==> src/rtl/poker_pkg.sv <==
// -----------------------------------------------------------------------------
// poker_pkg
// Shared types and constants for the card-dealing datapath.
//   card_t       : 6-bit card, {suit[5:4], rank[3:0]}
//   suit_t/rank_t: field types of card_t
//   RANK_MIN/MAX : legal rank range (ace = 1 .. king = 13)
//   NUM_SLOTS    : default number of hand slots
//   deal_state_t : deal controller FSM states
// -----------------------------------------------------------------------------
package poker_pkg;

    typedef logic [1:0] suit_t;
    typedef logic [3:0] rank_t;

    typedef struct packed {
        suit_t suit;
        rank_t rank;
    } card_t;

    localparam rank_t RANK_MIN  = 4'd1;
    localparam rank_t RANK_MAX  = 4'd13;
    localparam int    NUM_SLOTS = 5;

    typedef enum logic [1:0] {
        ST_IDLE  = 2'd0,
        ST_CLEAR = 2'd1,
        ST_DEAL  = 2'd2,
        ST_DONE  = 2'd3
    } deal_state_t;

endpackage

==> src/rtl/card_checker.sv <==
// -----------------------------------------------------------------------------
// card_checker
// Purely combinational legality check for an offered card.
// Ports:
//   card_i       : offered card
//   shadow_i     : copies of the cards already stored in the hand
//   shadow_vld_i : per-slot flag, shadow_i[n] holds a card of this deal
//   rank_ok_o    : rank lies within RANK_MIN..RANK_MAX
//   dup_o        : card equals some valid shadow entry
// -----------------------------------------------------------------------------
module card_checker #(
    parameter int NUM_SLOTS = poker_pkg::NUM_SLOTS
) (
    input  poker_pkg::card_t                 card_i,
    input  poker_pkg::card_t [NUM_SLOTS-1:0] shadow_i,
    input  logic             [NUM_SLOTS-1:0] shadow_vld_i,
    output logic                             rank_ok_o,
    output logic                             dup_o
);
    import poker_pkg::*;

    always_comb begin
        rank_ok_o = (card_i.rank >= RANK_MIN) && (card_i.rank <= RANK_MAX);
        dup_o     = 1'b0;
        for (int i = 0; i < NUM_SLOTS; i++) begin
            if (shadow_vld_i[i] && (shadow_i[i] == card_i)) begin
                dup_o = 1'b1;
            end
        end
    end

endmodule

==> src/rtl/deal_controller.sv <==
// -----------------------------------------------------------------------------
// deal_controller
// Sequences one deal: zero the hand memory slot by slot, then accept cards
// from a valid/ready deck source, dropping illegal ranks and duplicates,
// until the hand is full.
// Ports:
//   clk, rst           : clock, synchronous active-high reset
//   start, abort       : begin a new deal / abandon the current one
//   card_valid/ready   : deck handshake, card_data carries the offered card
//   card_reject        : offered card dropped in this handshake cycle
//   mem_we/waddr/wdata : write port of the hand memory
//   slot_count         : cards accepted in this deal
//   busy, deal_done    : in CLEAR/DEAL, in DONE
//   reject_count       : saturating count of dropped cards since start
// -----------------------------------------------------------------------------
module deal_controller #(
    parameter int NUM_SLOTS = poker_pkg::NUM_SLOTS,
    parameter int REJ_W     = 4
) (
    input  logic             clk,
    input  logic             rst,
    input  logic             start,
    input  logic             abort,
    input  logic             card_valid,
    input  logic [5:0]       card_data,
    output logic             card_ready,
    output logic             card_reject,
    output logic             mem_we,
    output logic [2:0]       mem_waddr,
    output logic [5:0]       mem_wdata,
    output logic [2:0]       slot_count,
    output logic             busy,
    output logic             deal_done,
    output logic [REJ_W-1:0] reject_count
);
    import poker_pkg::*;

    localparam logic [2:0] LAST_SLOT = 3'(NUM_SLOTS - 1);

    function automatic logic [REJ_W-1:0] sat_inc(input logic [REJ_W-1:0] v);
        if (&v) begin
            return v;
        end
        return v + 1'b1;
    endfunction

    deal_state_t            state_q, state_d;
    logic [2:0]             clr_cnt_q, clr_cnt_d;
    logic [2:0]             slot_cnt_q, slot_cnt_d;
    logic [REJ_W-1:0]       rej_cnt_q, rej_cnt_d;
    card_t [NUM_SLOTS-1:0]  shadow_q;
    logic [NUM_SLOTS-1:0]   shadow_vld_q, shadow_vld_d;

    logic                   shadow_we;
    logic                   ready_c;
    logic                   handshake;
    logic                   rank_ok;
    logic                   dup_hit;
    logic                   we_c;
    logic [2:0]             waddr_c;
    logic [5:0]             wdata_c;
    logic                   reject_c;
    card_t                  card_in;

    assign card_in   = card_t'(card_data);
    // Ready is a function of state alone so the source may wait on it.
    assign ready_c   = (state_q == ST_DEAL);
    assign handshake = card_valid & ready_c;

    card_checker #(
        .NUM_SLOTS (NUM_SLOTS)
    ) u_card_checker (
        .card_i       (card_in),
        .shadow_i     (shadow_q),
        .shadow_vld_i (shadow_vld_q),
        .rank_ok_o    (rank_ok),
        .dup_o        (dup_hit)
    );

    always_comb begin
        state_d      = state_q;
        clr_cnt_d    = clr_cnt_q;
        slot_cnt_d   = slot_cnt_q;
        rej_cnt_d    = rej_cnt_q;
        shadow_vld_d = shadow_vld_q;
        shadow_we    = 1'b0;
        we_c         = 1'b0;
        waddr_c      = 3'd0;
        wdata_c      = 6'd0;
        reject_c     = 1'b0;

        case (state_q)
            ST_IDLE, ST_DONE: begin
                // abort wins over a simultaneous start
                if (abort) begin
                    state_d = ST_IDLE;
                end else if (start) begin
                    state_d      = ST_CLEAR;
                    clr_cnt_d    = 3'd0;
                    slot_cnt_d   = 3'd0;
                    rej_cnt_d    = '0;
                    shadow_vld_d = '0;
                end
            end
            ST_CLEAR: begin
                if (abort) begin
                    state_d = ST_IDLE;
                end else begin
                    we_c      = 1'b1;
                    waddr_c   = clr_cnt_q;
                    clr_cnt_d = clr_cnt_q + 3'd1;
                    if (clr_cnt_q == LAST_SLOT) begin
                        state_d = ST_DEAL;
                    end
                end
            end
            ST_DEAL: begin
                // An aborted cycle neither writes nor counts the offered card.
                if (abort) begin
                    state_d = ST_IDLE;
                end else if (handshake) begin
                    if (rank_ok && !dup_hit) begin
                        we_c                     = 1'b1;
                        waddr_c                  = slot_cnt_q;
                        wdata_c                  = card_data;
                        shadow_we                = 1'b1;
                        shadow_vld_d[slot_cnt_q] = 1'b1;
                        slot_cnt_d               = slot_cnt_q + 3'd1;
                        if (slot_cnt_q == LAST_SLOT) begin
                            state_d = ST_DONE;
                        end
                    end else begin
                        reject_c  = 1'b1;
                        rej_cnt_d = sat_inc(rej_cnt_q);
                    end
                end
            end
            default: begin
                state_d = ST_IDLE;
            end
        endcase
    end

    always_ff @(posedge clk) begin
        if (rst) begin
            state_q      <= ST_IDLE;
            clr_cnt_q    <= 3'd0;
            slot_cnt_q   <= 3'd0;
            rej_cnt_q    <= '0;
            shadow_vld_q <= '0;
        end else begin
            state_q      <= state_d;
            clr_cnt_q    <= clr_cnt_d;
            slot_cnt_q   <= slot_cnt_d;
            rej_cnt_q    <= rej_cnt_d;
            shadow_vld_q <= shadow_vld_d;
        end
    end

    // Shadow card values are only meaningful where shadow_vld_q is set,
    // so they carry no reset.
    always_ff @(posedge clk) begin
        if (shadow_we) begin
            shadow_q[slot_cnt_q] <= card_in;
        end
    end

    // Outputs are forced low while rst is held, not just after the edge.
    assign card_ready   = ~rst & ready_c;
    assign card_reject  = ~rst & reject_c;
    assign mem_we       = ~rst & we_c;
    assign mem_waddr    = rst ? 3'd0 : waddr_c;
    assign mem_wdata    = rst ? 6'd0 : wdata_c;
    assign slot_count   = rst ? 3'd0 : slot_cnt_q;
    assign busy         = ~rst & ((state_q == ST_CLEAR) || (state_q == ST_DEAL));
    assign deal_done    = ~rst & (state_q == ST_DONE);
    assign reject_count = rst ? '0 : rej_cnt_q;

endmodule
==> config.mk <==
export PLATFORM = ihp-sg13g2
export DESIGN_NAME = deal_controller
export DESIGN_NICKNAME = d
export VERILOG_FILES = /design/src/rtl/poker_pkg.sv /design/src/rtl/card_checker.sv /design/src/rtl/deal_controller.sv
export SDC_FILE = /design/constraint.sdc
export NUM_CORES = 1
export LEC_CHECK = 0
export BUFFER_PORTS_ARGS = -buffer_cell sg13g2_buf_4
export CAP_MARGIN = 10
export CORE_MARGIN = 25
export CORE_UTILIZATION = 55
export CTS_BUF_LIST = sg13g2_buf_8
export CTS_CLUSTER_DIAMETER = 40
export DETAILED_ROUTE_END_ITERATION = 8
export GPL_TIMING_DRIVEN = 0
export PLACE_DENSITY = 0.88
export SLEW_MARGIN = 5
export SYNTH_ARGS = -nofsm -noshare
export SYNTH_HDL_FRONTEND = slang
export SYNTH_HIERARCHICAL = 1
export SYNTH_SLANG_ARGS = --single-unit
==> constraint.sdc <==
create_clock -name clk -period 2.6 [get_ports clk]
set_clock_uncertainty 0.15 [all_clocks]
set_input_delay 0.26 -clock clk [delete_from_list [all_inputs] [get_ports clk]]
set_output_delay 0.26 -clock clk [all_outputs]
set_load 0.01 [all_outputs]
==> metrics.yaml, run 1 <==
timing.fmax_mhz: 432.8
port_buffers: 30
antennaDiodeCount: 0
synth_top_area_cell: "dfrbpq_1"
syn_area_um2: 4832
clkSinkCount: 47
synth_warnings: 4
die_h_um: 143.7
cp.arrival_ps: 1900
numCtsBuffers: 9
drive_gt1_share_pct: 15.41
dp_hpwl_mm: 6.822
fin_nets: 369
initial_core_util_pct: 57.20
taps: 0
tightestPinTransition_ps: 373.2
rows: 24
grt_busiest_layer: "Metal2"
crit_fanout: 8
grt_pass1_vias: 2145
ctsLongestPathBuffers: 2
power_mw: 1.520
ioPinCount: 32
finalNonFillerCells: 357
dpl_cell_area_um2: 5645
antenna_found_initial: 0
slew_headroom_pct: 85.12
drtIter0Drc: 250
drv_fanout: 0
finalSetupTns_ps: 0
grt_use_metal4_pct: 0
area.sequential_um2: 2302
hold_slack_ps: 134.0
period_needed_ps: 2311
setup-violations-final: 0
grt_pass1_wl_mm: 13.96
die-area_um2: 20660
yosys-top-cells-area: "dfrbpq_1 48%, mux2_1 12%, xnor2_1 7.2%"
wl_per_cell_um: 24.25
synth-seq-area-share_pct: 47.65
min_from: "shadow_vld_q[0]$_SDFFE_PP0P_"
post-route-period-util_pct: 88.87
grt_max_degree: 9
synth_seq_cells: 47
critPathLaunchType: "primary input"
postSynthCellCount: 265
critPathLaunch: "card_data[4]"
cts_tree: "built"
ant_nets: 0
htreeDepth: 3
use_metal3_pct: 9.014
metal2_usage_pct: 16.75
syn_avg_cell_area_um2: 18.23
report.final.slew_viol_count: 0
rsz0062_at_grt: "false"
grt_usage_pct: 6.211
place_congestion: 0.4681
vias: 2077
drt-pass1-iter-count: 4
p_per_area_nw_per_um2: 259.2
die_w_um: 143.7
clk_pin_slew_ps: 30
path_class: "primary input to primary output"
drc: 0
p_leak_nw: 201.1
wl_mm: 8.657
final_area_um2: 5864
cap_violations: 0
multi_input_area_um2: 2259
worstPathRequired_ps: 2190
status: "finished clean"
grt_overflow: 0
fillers: 389
fp.coreArea_um2: 8448
viasPerCell: 5.818
cts_hold_buf: 0
hold_viol_final: 0
syn_to_final_growth_pct: 21.37
clkLatencyLatePin_ps: 170
synth_cell_types: 33
root_buffer: "buf_8"
dp_cells: 347
reg2reg_from: "shadow_q[19]$_DFFE_PP_"
hp-class: "register to register"
ir_drop_mv: 2.964
cp-end-kind: "primary output"
yosysTopAreaCellShare_pct: 47.65
critical path, cell delays in order:
cell and delay (ps):
buf_4 90, buf_1 210, xnor2_1 110, and4_1 110
nand4_1 50, nand4_1 130, nand3b_1 200, nand3b_1 140
buf_4 110, nor2_2 90, buf_2 160, a22oi_1 100
inv_1 50, buf_4 90
cell usage after synthesis:
library cell  count
buf_1             4
tiehi             1
o21ai_1          11
nor4_1            3
buf_8             4
mux2_1           31
nor3_1            7
mux2_2            1
inv_1            12
and3_1            1
nand2_1          14
a22oi_1           5
nand4_1           6
nand2b_1          4
nor2_2            3
a221oi_1          1
and4_2            1
buf_16            1
nor2b_1           9
nor2b_2           1
xnor2_1          24
nand3_1           8
a21oi_1          17
nand3b_1          3
and4_1            4
and2_1            8
nor2_1           18
xor2_1            6
nand2_2           2
buf_4             2
a21o_1            4
or2_1             2
dfrbpq_1         47
sequential cells by signal, summed over array words and instances (netlist names):
name / flops
rej_cnt_q: 4
shadow_q: 30
shadow_vld_q: 5
clr_cnt_q: 3
slot_cnt_q: 3
state_q: 2
final timing paths:
path,cells past startpoint,slack [ps],endpoint
worst min register to register,2,130,shadow_vld_q[0]$_SDFFE_PP0P_
worst max-delay path,14,290,mem_waddr[1]
worst min-delay path,2,130,shadow_vld_q[0]$_SDFFE_PP0P_
worst max register to register,10,760,shadow_q[8]$_DFFE_PP_
kinds of logic after synthesis:
group,Yosys count,share of synthesized area (%)
mux,32,12.05
simple gates,94,17.95
buf+inv,23,5.445
other cells,1,0.1502
compound gates,38,7.732
flops,47,47.65
xor+xnor,30,9.013
timing repair:
action | in CTS | in global routing
hold endpoints to repair | 0 | 0
gates resized for setup | 0 | 1
setup buffers | 0 | 0
setup endpoints to repair | 0 | 3
where the power goes:
group          switching (mW)  total (mW)  internal, mW
Sequential            0.00660        1.00         0.997
Combinational          0.0490      0.0876        0.0385
Clock                   0.174       0.429         0.255
through the flow:
stage / worst slack, ps / util (%)
2_1_floorplan: 823.8 / -
3_3_place_gp: 376.1 / 66.30
3_5_place_dp: 202.5 / 66.82
4_1_cts: 198.7 / 69.39
5_1_grt: 56.61 / 69.42
6_report: 289.4 / 69.42
metal layers:
layer / up-vias / wire, um
Metal1: 1092 / -
Metal2: 925 / 4776
Metal3: 60 / 3556
Metal4: 0 / 323
Metal5: - / 0
layout make-up:
type                    count  share of cell area (%)
clock buffers               9                   3.620
multi-input cells         194                   38.52
flip-flops and latches     47                   39.26
inverters                  12                   1.114
tie cells                  47                   5.817
repair buffers             36                   8.199
plain buffers              11                   3.373
clock inverters             1                 0.09282
cells in the final DEF, fill, tap and decap left out, types with 4 or more instances in the layout:
master,count
dfrbpq_1,47
mux2_1,31
xnor2_1,24
nand2_1,14
nand3_1,8
buf_8,13
nor3_1,7
buf_4,32
a21oi_1,17
buf_1,9
a22oi_1,5
xor2_1,6
inv_1,13
o21ai_1,11
tiehi,47
and2_1,8
nor2b_1,9
nor2_1,18
a21o_1,4
nand2b_1,4
nand4_1,6
and4_1,4
(Power assumes the default switching activity.)
==> run 2, diff against run 1 <==
Settings changed: ABC_AREA set to 1, SETUP_SLACK_MARGIN set to 0.02.
==> run 2 against run 1 <==
Effect of this change:
- global-route usage grew 0.27 points
- wire length grew 11%
- largest power group unchanged
- non-clock buffer count up 4
- critical endpoint is now mem_waddr[0]
- largest cell class unchanged
- sequential power rose by 17%
- first-iteration DRC count down 6.0%
- fmax grew 4.4%
- synthesized cell count rose by 37%
- clock-buffer cell count did not move
- clock power rose by 1%
- sequential cell count did not move
==> metrics.yaml, run 2 <==
wl_per_cell_um: 21.10  # -13%
fp.coreArea_um2: 9072  # +7.4%
synth_comb_area_leader: "simple AND/OR/NAND/NOR gates"
cts_resized: 0  # unchanged
ioPinCount: 32  # unchanged
drc: 0  # unchanged
reg2reg_from: "shadow_q[0]$_DFFE_PP_"
dp_hpwl_mm: 7.694  # +13%
drv_fanout: 0  # unchanged
synthFlopType: "dfrbpq_1"
drt-pass1-iter-count: 4  # unchanged
grt_pass1_vias: 2479  # +16%
cts_setup_buffers: 0  # unchanged
report.final.slew_viol_count: 0  # unchanged
synth_warnings: 4  # unchanged
synth-seq-area-share_pct: 44.72  # -2.9 points
whs_path_depth: 2  # unchanged
htreeDepth: 3  # unchanged
final_cell_mix: "80 x nand2_1, 50 x nor2_1, 47 x dfrbpq_1, 47 x tiehi"
syn_avg_cell_area_um2: 14.19  # -22%
timing.fmax_mhz: 451.8  # +4.4%
largest_reg_flops: 30  # unchanged
initial_core_util_pct: 56.76  # -0.44 points
ctsLongestPathBuffers: 2  # unchanged
post-route-period-util_pct: 85.13  # -3.7 points
taps: 0  # unchanged
ir_drop_mv: 3.730  # +26%
final_common_cell: "nand2_1"
synth_common_cells: "80 x nand2_1, 50 x nor2_1, 47 x dfrbpq_1"
postSynthCellCount: 363  # +37%
rsz0062_at_grt: "false"
synth_xor_area_share_pct: 5.074  # -3.9 points
period_needed_ps: 2213  # -97.21 ps
yosys-top-cells-area: "dfrbpq_1 45%, nand2_1 11%, nor2_1 7.0%"
reg_top3: "shadow_q: 30 flops, shadow_vld_q: 5 flops, rej_cnt_q: 4 flops"
root_buffer: "buf_8"
critPathLaunch: "card_data[0]"
critPathLaunchType: "primary input"
hold_viol_final: 0  # unchanged
p_leak_nw: 219.0  # +8.9%
yosys.area_share.simple_pct: 29.53  # +12 points
setup-violations-final: 0  # unchanged
grt_overflow: 0  # unchanged
syn_area_um2: 5149  # +6.6%
finalSetupTns_ps: 0  # unchanged
regMostFlops: "shadow_q"
path_class: "primary input to primary output"
status: "finished clean"
clkSinkCount: 47  # unchanged
antennaDiodeCount: 0  # unchanged
clk_pin_slew_ps: 30  # about the same
cp.arrival_ps: 1800  # -100 ps
drtIter0Drc: 235  # -6.0%
wl_mm: 9.644  # +11%
fin_nets: 469  # +27%
cap_violations: 0  # unchanged
place_congestion: 0.4761  # +1.7%
die-area_um2: 21540  # +4.3%
cts_hold_buf: 0  # unchanged
die_h_um: 146.8  # +2.1%
clkLatencyLatePin_ps: 170  # about the same
rows: 25  # +4.2%
p_per_area_nw_per_um2: 304.1  # +17%
port_buffers: 30  # unchanged
vias: 2487  # +20%
synth_compound_area_share_pct: 9.759  # +2.0 points
ant_nets: 0  # unchanged
tightestPinTransition_ps: 313.1  # -60.07 ps
cts_tree: "built"
antenna_found_initial: 0  # unchanged
worstPathRequired_ps: 2190  # about the same
cp-end-kind: "primary output"
dpl_cell_area_um2: 5977  # +5.9%
die_w_um: 146.8  # +2.1%
drive_gt1_share_pct: 14.88  # -0.53 points
viasPerCell: 5.442  # -6.5%
grt_usage_pct: 6.480  # +0.27 points
synthMuxAreaShare_pct: 0  # -12 points
yosysTopAreaCellShare_pct: 44.72  # -2.9 points
synth_top_area_cell: "dfrbpq_1"
min_from: "shadow_q[16]$_DFFE_PP_"
slew_headroom_pct: 87.51  # +2.4 points
yosysMostFrequentCell: "nand2_1"
grt_max_degree: 9  # unchanged
synth_seq_cells: 47  # unchanged
worst_r2r_path_depth: 16  # +6
synth_cell_types: 26  # -21%
numCtsBuffers: 9  # unchanged
final_area_um2: 6194  # +5.6%
hp-class: "register to register"
grt_pass1_wl_mm: 15.69  # +12%
syn_to_final_growth_pct: 20.30
crit_fanout: 8  # unchanged
==> run 2: changes by cell type after synthesis, moves of 5 or more <==
cell | before | now
inv_1 | 12 | 35
mux2_1 | 31 | 0
xnor2_1 | 24 | 13
nor2_1 | 18 | 50
nand2_2 | 2 | 8
and2_1 | 8 | 1
nand4_1 | 6 | 1
nand3_1 | 8 | 18
o21ai_1 | 11 | 36
nand2_1 | 14 | 80
==> run 2: layer usage <==
metal   global-route usage, %  up-vias  routed length (um)  part of all wire (%)
Metal4                 0.2130        0                 548                   5.7
Metal3                  8.647       89                3587                    37
Metal2                  18.26     1070                5508                    57
Metal1                      -     1328                   -                     -
Metal5                      0        -                   0                     0
==> run 2: final cells by class <==
class	count	area (um2)
sequential	47	2302
buffer	13	306.6
tie	47	341.1
clock buffer	9	212.3
inverter	39	248.6
clock inverter	1	5.443
fill	443	2878
timing repair buffer	38	493.5
multi-input combinational	263	2284
==> run 2: metrics by stage <==
step	hold WS, ps	utilization, %	power [mW]	std cells	setup WS [ps]
floorplan	109.6	-	1.370	409	944.3
global placement	123.5	65.24	1.433	439	616.2
detailed placement	131.9	65.88	1.451	447	409.8
CTS	141.5	68.28	1.889	457	387.2
global route	153.4	68.28	1.961	457	152.0
finish	140.9	68.28	1.884	457	386.7
==> run 2: worst paths after layout <==
check                            to  slack (ps)
min          shadow_q[16]$_DFFE_PP_         140
min reg2reg  shadow_q[16]$_DFFE_PP_         140
max reg2reg  shadow_q[20]$_DFFE_PP_         820
max                    mem_waddr[0]         390
==> run 2: report_power, final <==
group | internal, mW | switching, mW
registers | 1.13 | 0.0460
logic | 0.119 | 0.158
clock network | 0.255 | 0.179
==> run 2: kinds of logic (layout without fill, tap and decap cells) <==
family	after synthesis	after routing
xor gates and xnor gates	18	18
buffers and inverters	52	100
DFF	47	47
other	1	47
AOI/OAI and AO/OA	55	55
and+or+nand+nor	190	190
==> run 2: critical path, stage by stage <==
cell	delay (ps)
buf_4	70
buf_16	80
inv_8	20
nand2_1	70
nand3_1	60
nor2_1	50
nand2_1	40
nand2_1	60
nor2b_1	70
nand2_1	70
inv_1	50
nand3_1	80
nor2b_2	70
nand2_2	90
nor2_1	70
inv_1	60
buf_4	90
buf_1	170
o21ai_1	140
buf_4	130
==> run 3, diff against run 2 <==
==> constraint.sdc (replaced) <==
create_clock -name clk -period 2.6 [get_ports clk]
set_clock_uncertainty 0.15 [all_clocks]
set_input_delay 0.52 -clock clk [delete_from_list [all_inputs] [get_ports clk]]
set_output_delay 0.52 -clock clk [all_outputs]
set_load 0.01 [all_outputs]
==> run 3 against run 2 <==
Effect of this change:
- worst hold slack better by 1.5 ps
- clock-buffer cell count unchanged
- critical endpoint unchanged
- wire length up 4.4%
==> metrics.yaml, run 3 (synthesis gave the netlist of run 2 again) <==
setup-violations-final: 0  # unchanged
wl_mm: 10.07  # +4.4%
final_area_um2: 6387  # +3.1%
largest_reg_flops: 30  # unchanged
vias: 2568  # +3.3%
p_per_area_nw_per_um2: 297.1  # -2.3%
antennaDiodeCount: 0  # unchanged
die_w_um: 146.8  # unchanged
wl_per_cell_um: 21.75  # +3.1%
rr_endpoint: "shadow_q[20]$_DFFE_PP_"
rows: 25  # unchanged
post-route-period-util_pct: 95.74  # +11 points
fin_nets: 475  # +1.3%
syn_to_final_growth_pct: 24.03
drv_fanout: 0  # unchanged
final_cell_mix: "73 x nand2_1, 47 x dfrbpq_1, 47 x tiehi, 39 x nor2_1, 36 x o21ai_1"
timing.fmax_mhz: 401.7  # -11%
die-area_um2: 21540  # unchanged
place_congestion: 0.4761  # unchanged
grt_max_degree: 9  # unchanged
numCtsBuffers: 9  # unchanged
p_sw_share_pct: 20.52  # +0.21 points
slew_headroom_pct: 88.04  # +0.53 points
period_needed_ps: 2489  # +276.0 ps
critPathLaunchType: "primary input"
antenna_found_initial: 0  # unchanged
viasPerCell: 5.546  # +1.9%
r2r_setup_slack_ps: 740  # -80 ps
grt_overflow: 0  # unchanged
ioPinCount: 32  # unchanged
die_h_um: 146.8  # unchanged
final_common_cell: "nand2_1"
drc: 0  # unchanged
whs_path_depth: 2  # unchanged
cp-end-kind: "primary output"
tightestPinTransition_ps: 299.9  # -13.24 ps
fillers: 422  # -4.7%
drive_gt1_share_pct: 19.44  # +4.6 points
hp-class: "register to register"
finalSetupTns_ps: 0  # unchanged
initial_core_util_pct: 56.76  # unchanged
drt-pass1-iter-count: 4  # unchanged
dp_hpwl_mm: 7.694  # unchanged
dpl_cell_area_um2: 5977  # unchanged
clk_pin_slew_ps: 30  # about the same
clkSinkCount: 47  # unchanged
worst_r2r_path_depth: 18  # +2
taps: 0  # unchanged
crit_fanout: 8  # unchanged
fp.coreArea_um2: 9072  # unchanged
power_frac_clock_pct: 22.7  # -0.4 points
reg2reg_from: "shadow_q[0]$_DFFE_PP_"
ir_drop_mv: 3.727  # about the same
cp.arrival_ps: 1820  # +20 ps
drtIter0Drc: 286  # +22%
min_from: "shadow_q[16]$_DFFE_PP_"
path_class: "primary input to primary output"
cap_violations: 0  # unchanged
ant_nets: 0  # unchanged
hold_path_end: "shadow_q[16]$_DFFE_PP_"
ctsLongestPathBuffers: 2  # unchanged
root_buffer: "buf_8"
switching_power_uw: 389.3  # +1.8%
htreeDepth: 3  # unchanged
worstPathRequired_ps: 1930  # -260 ps
status: "finished clean"
reg_top3: "shadow_q: 30 flops, shadow_vld_q: 5 flops, rej_cnt_q: 4 flops"
clkLatencyLatePin_ps: 170  # about the same
grt_pass1_vias: 2480  # +0.040%
cts_tree: "built"
grt_pass1_wl_mm: 15.71  # +0.14%
final_core_util_pct: 70.40  # +2.1 points
report.final.slew_viol_count: 0  # unchanged
rsz0062_at_grt: "true"
internal_power_mw: 1.508  # +0.45%
p_leak_nw: 213.3  # -2.6%
grt_usage_pct: 6.489  # +0.0093 points
port_buffers: 30  # unchanged
hold_viol_final: 0  # unchanged
combPwrFrac_pct: 15.4  # +0.7 points
p_seq_share_pct: 61.9  # -0.4 points
regMostFlops: "shadow_q"
-- run 3: per-stage QoR --
step | hold slack, ps | setup slack, ps | instances | power, mW
detailed placement | 131.9 | -110.2 | 447 | 1.451
CTS | 141.5 | 32.62 | 458 | 1.889
global route | 153.4 | -23.21 | 463 | 1.978
finish | 142.4 | 110.7 | 463 | 1.897
floorplan | 109.6 | 424.3 | 409 | 1.370
global placement | 123.5 | 96.23 | 439 | 1.433
-- run 3: how the worst max path moves through the flow --
stage,slack (ps),to,startpoint,cells past startpoint
after floorplan,420,mem_waddr[0],card_data[4],16
after global placement,100,mem_waddr[0],card_data[3],17
after detailed placement,-110,mem_waddr[1],card_data[3],20
after CTS,30,mem_waddr[0],card_data[0],20
after global routing,-20,mem_waddr[0],card_data[0],20
final,110,mem_waddr[0],card_data[0],20
-- run 3: area by class of cell --
| class | instances | area (um2) | share of cell area [%] |
|---|---|---|---|
| plain buffers | 11 | 246.8 | 3.864 |
| inverters | 39 | 252.2 | 3.949 |
| multi-input cells | 263 | 2359 | 36.93 |
| clock buffers | 9 | 212.3 | 3.324 |
| clock inverters | 1 | 5.443 | 0.08523 |
| flip-flops and latches | 47 | 2302 | 36.05 |
| repair buffers | 46 | 667.7 | 10.45 |
| tie cells | 47 | 341.1 | 5.341 |
-- run 3: power by group through the flow --
stage | registers [mW] | clock network [mW] | logic (mW)
2_1_floorplan | 1.17 | 0 | 0.202
3_3_place_gp | 1.18 | 0 | 0.257
3_5_place_dp | 1.18 | 0 | 0.271
4_1_cts | 1.17 | 0.441 | 0.276
5_1_grt | 1.18 | 0.471 | 0.326
6_report | 1.17 | 0.430 | 0.293
-- run 3: what timing repair did --
action | CTS | global route
resized for setup | 2 | 31
pin swaps | 0 | 17
setup buffers | 1 | 7
hold buffers | 0 | 0
hold endpoints to repair | 0 | 0
endpoints found under the setup margin | 7 | 9
-- run 3: routing by layer --
metal   wire length (um)  global-route usage [%]  part of all wire (%)
Metal2              5547                   18.32                    55
Metal3              3717                   8.631                    37
Metal4               805                  0.2130                   8.0
Metal5                 0                       0                     0
-- run 3: critical path, stage by stage --
cell and delay [ps]:
buf_16 60, buf_16 80, nor2_2 70, nor2_2 50, nand2_2 40, nor2_2 30
nand2_2 40, nand2_2 50, nor2b_2 60, nand2_2 70, inv_2 40, nand3_1 80
nor2b_2 70, nand2_2 70, nor2_2 70, inv_2 50, buf_8 80, buf_16 70
o21ai_1 100, buf_4 120
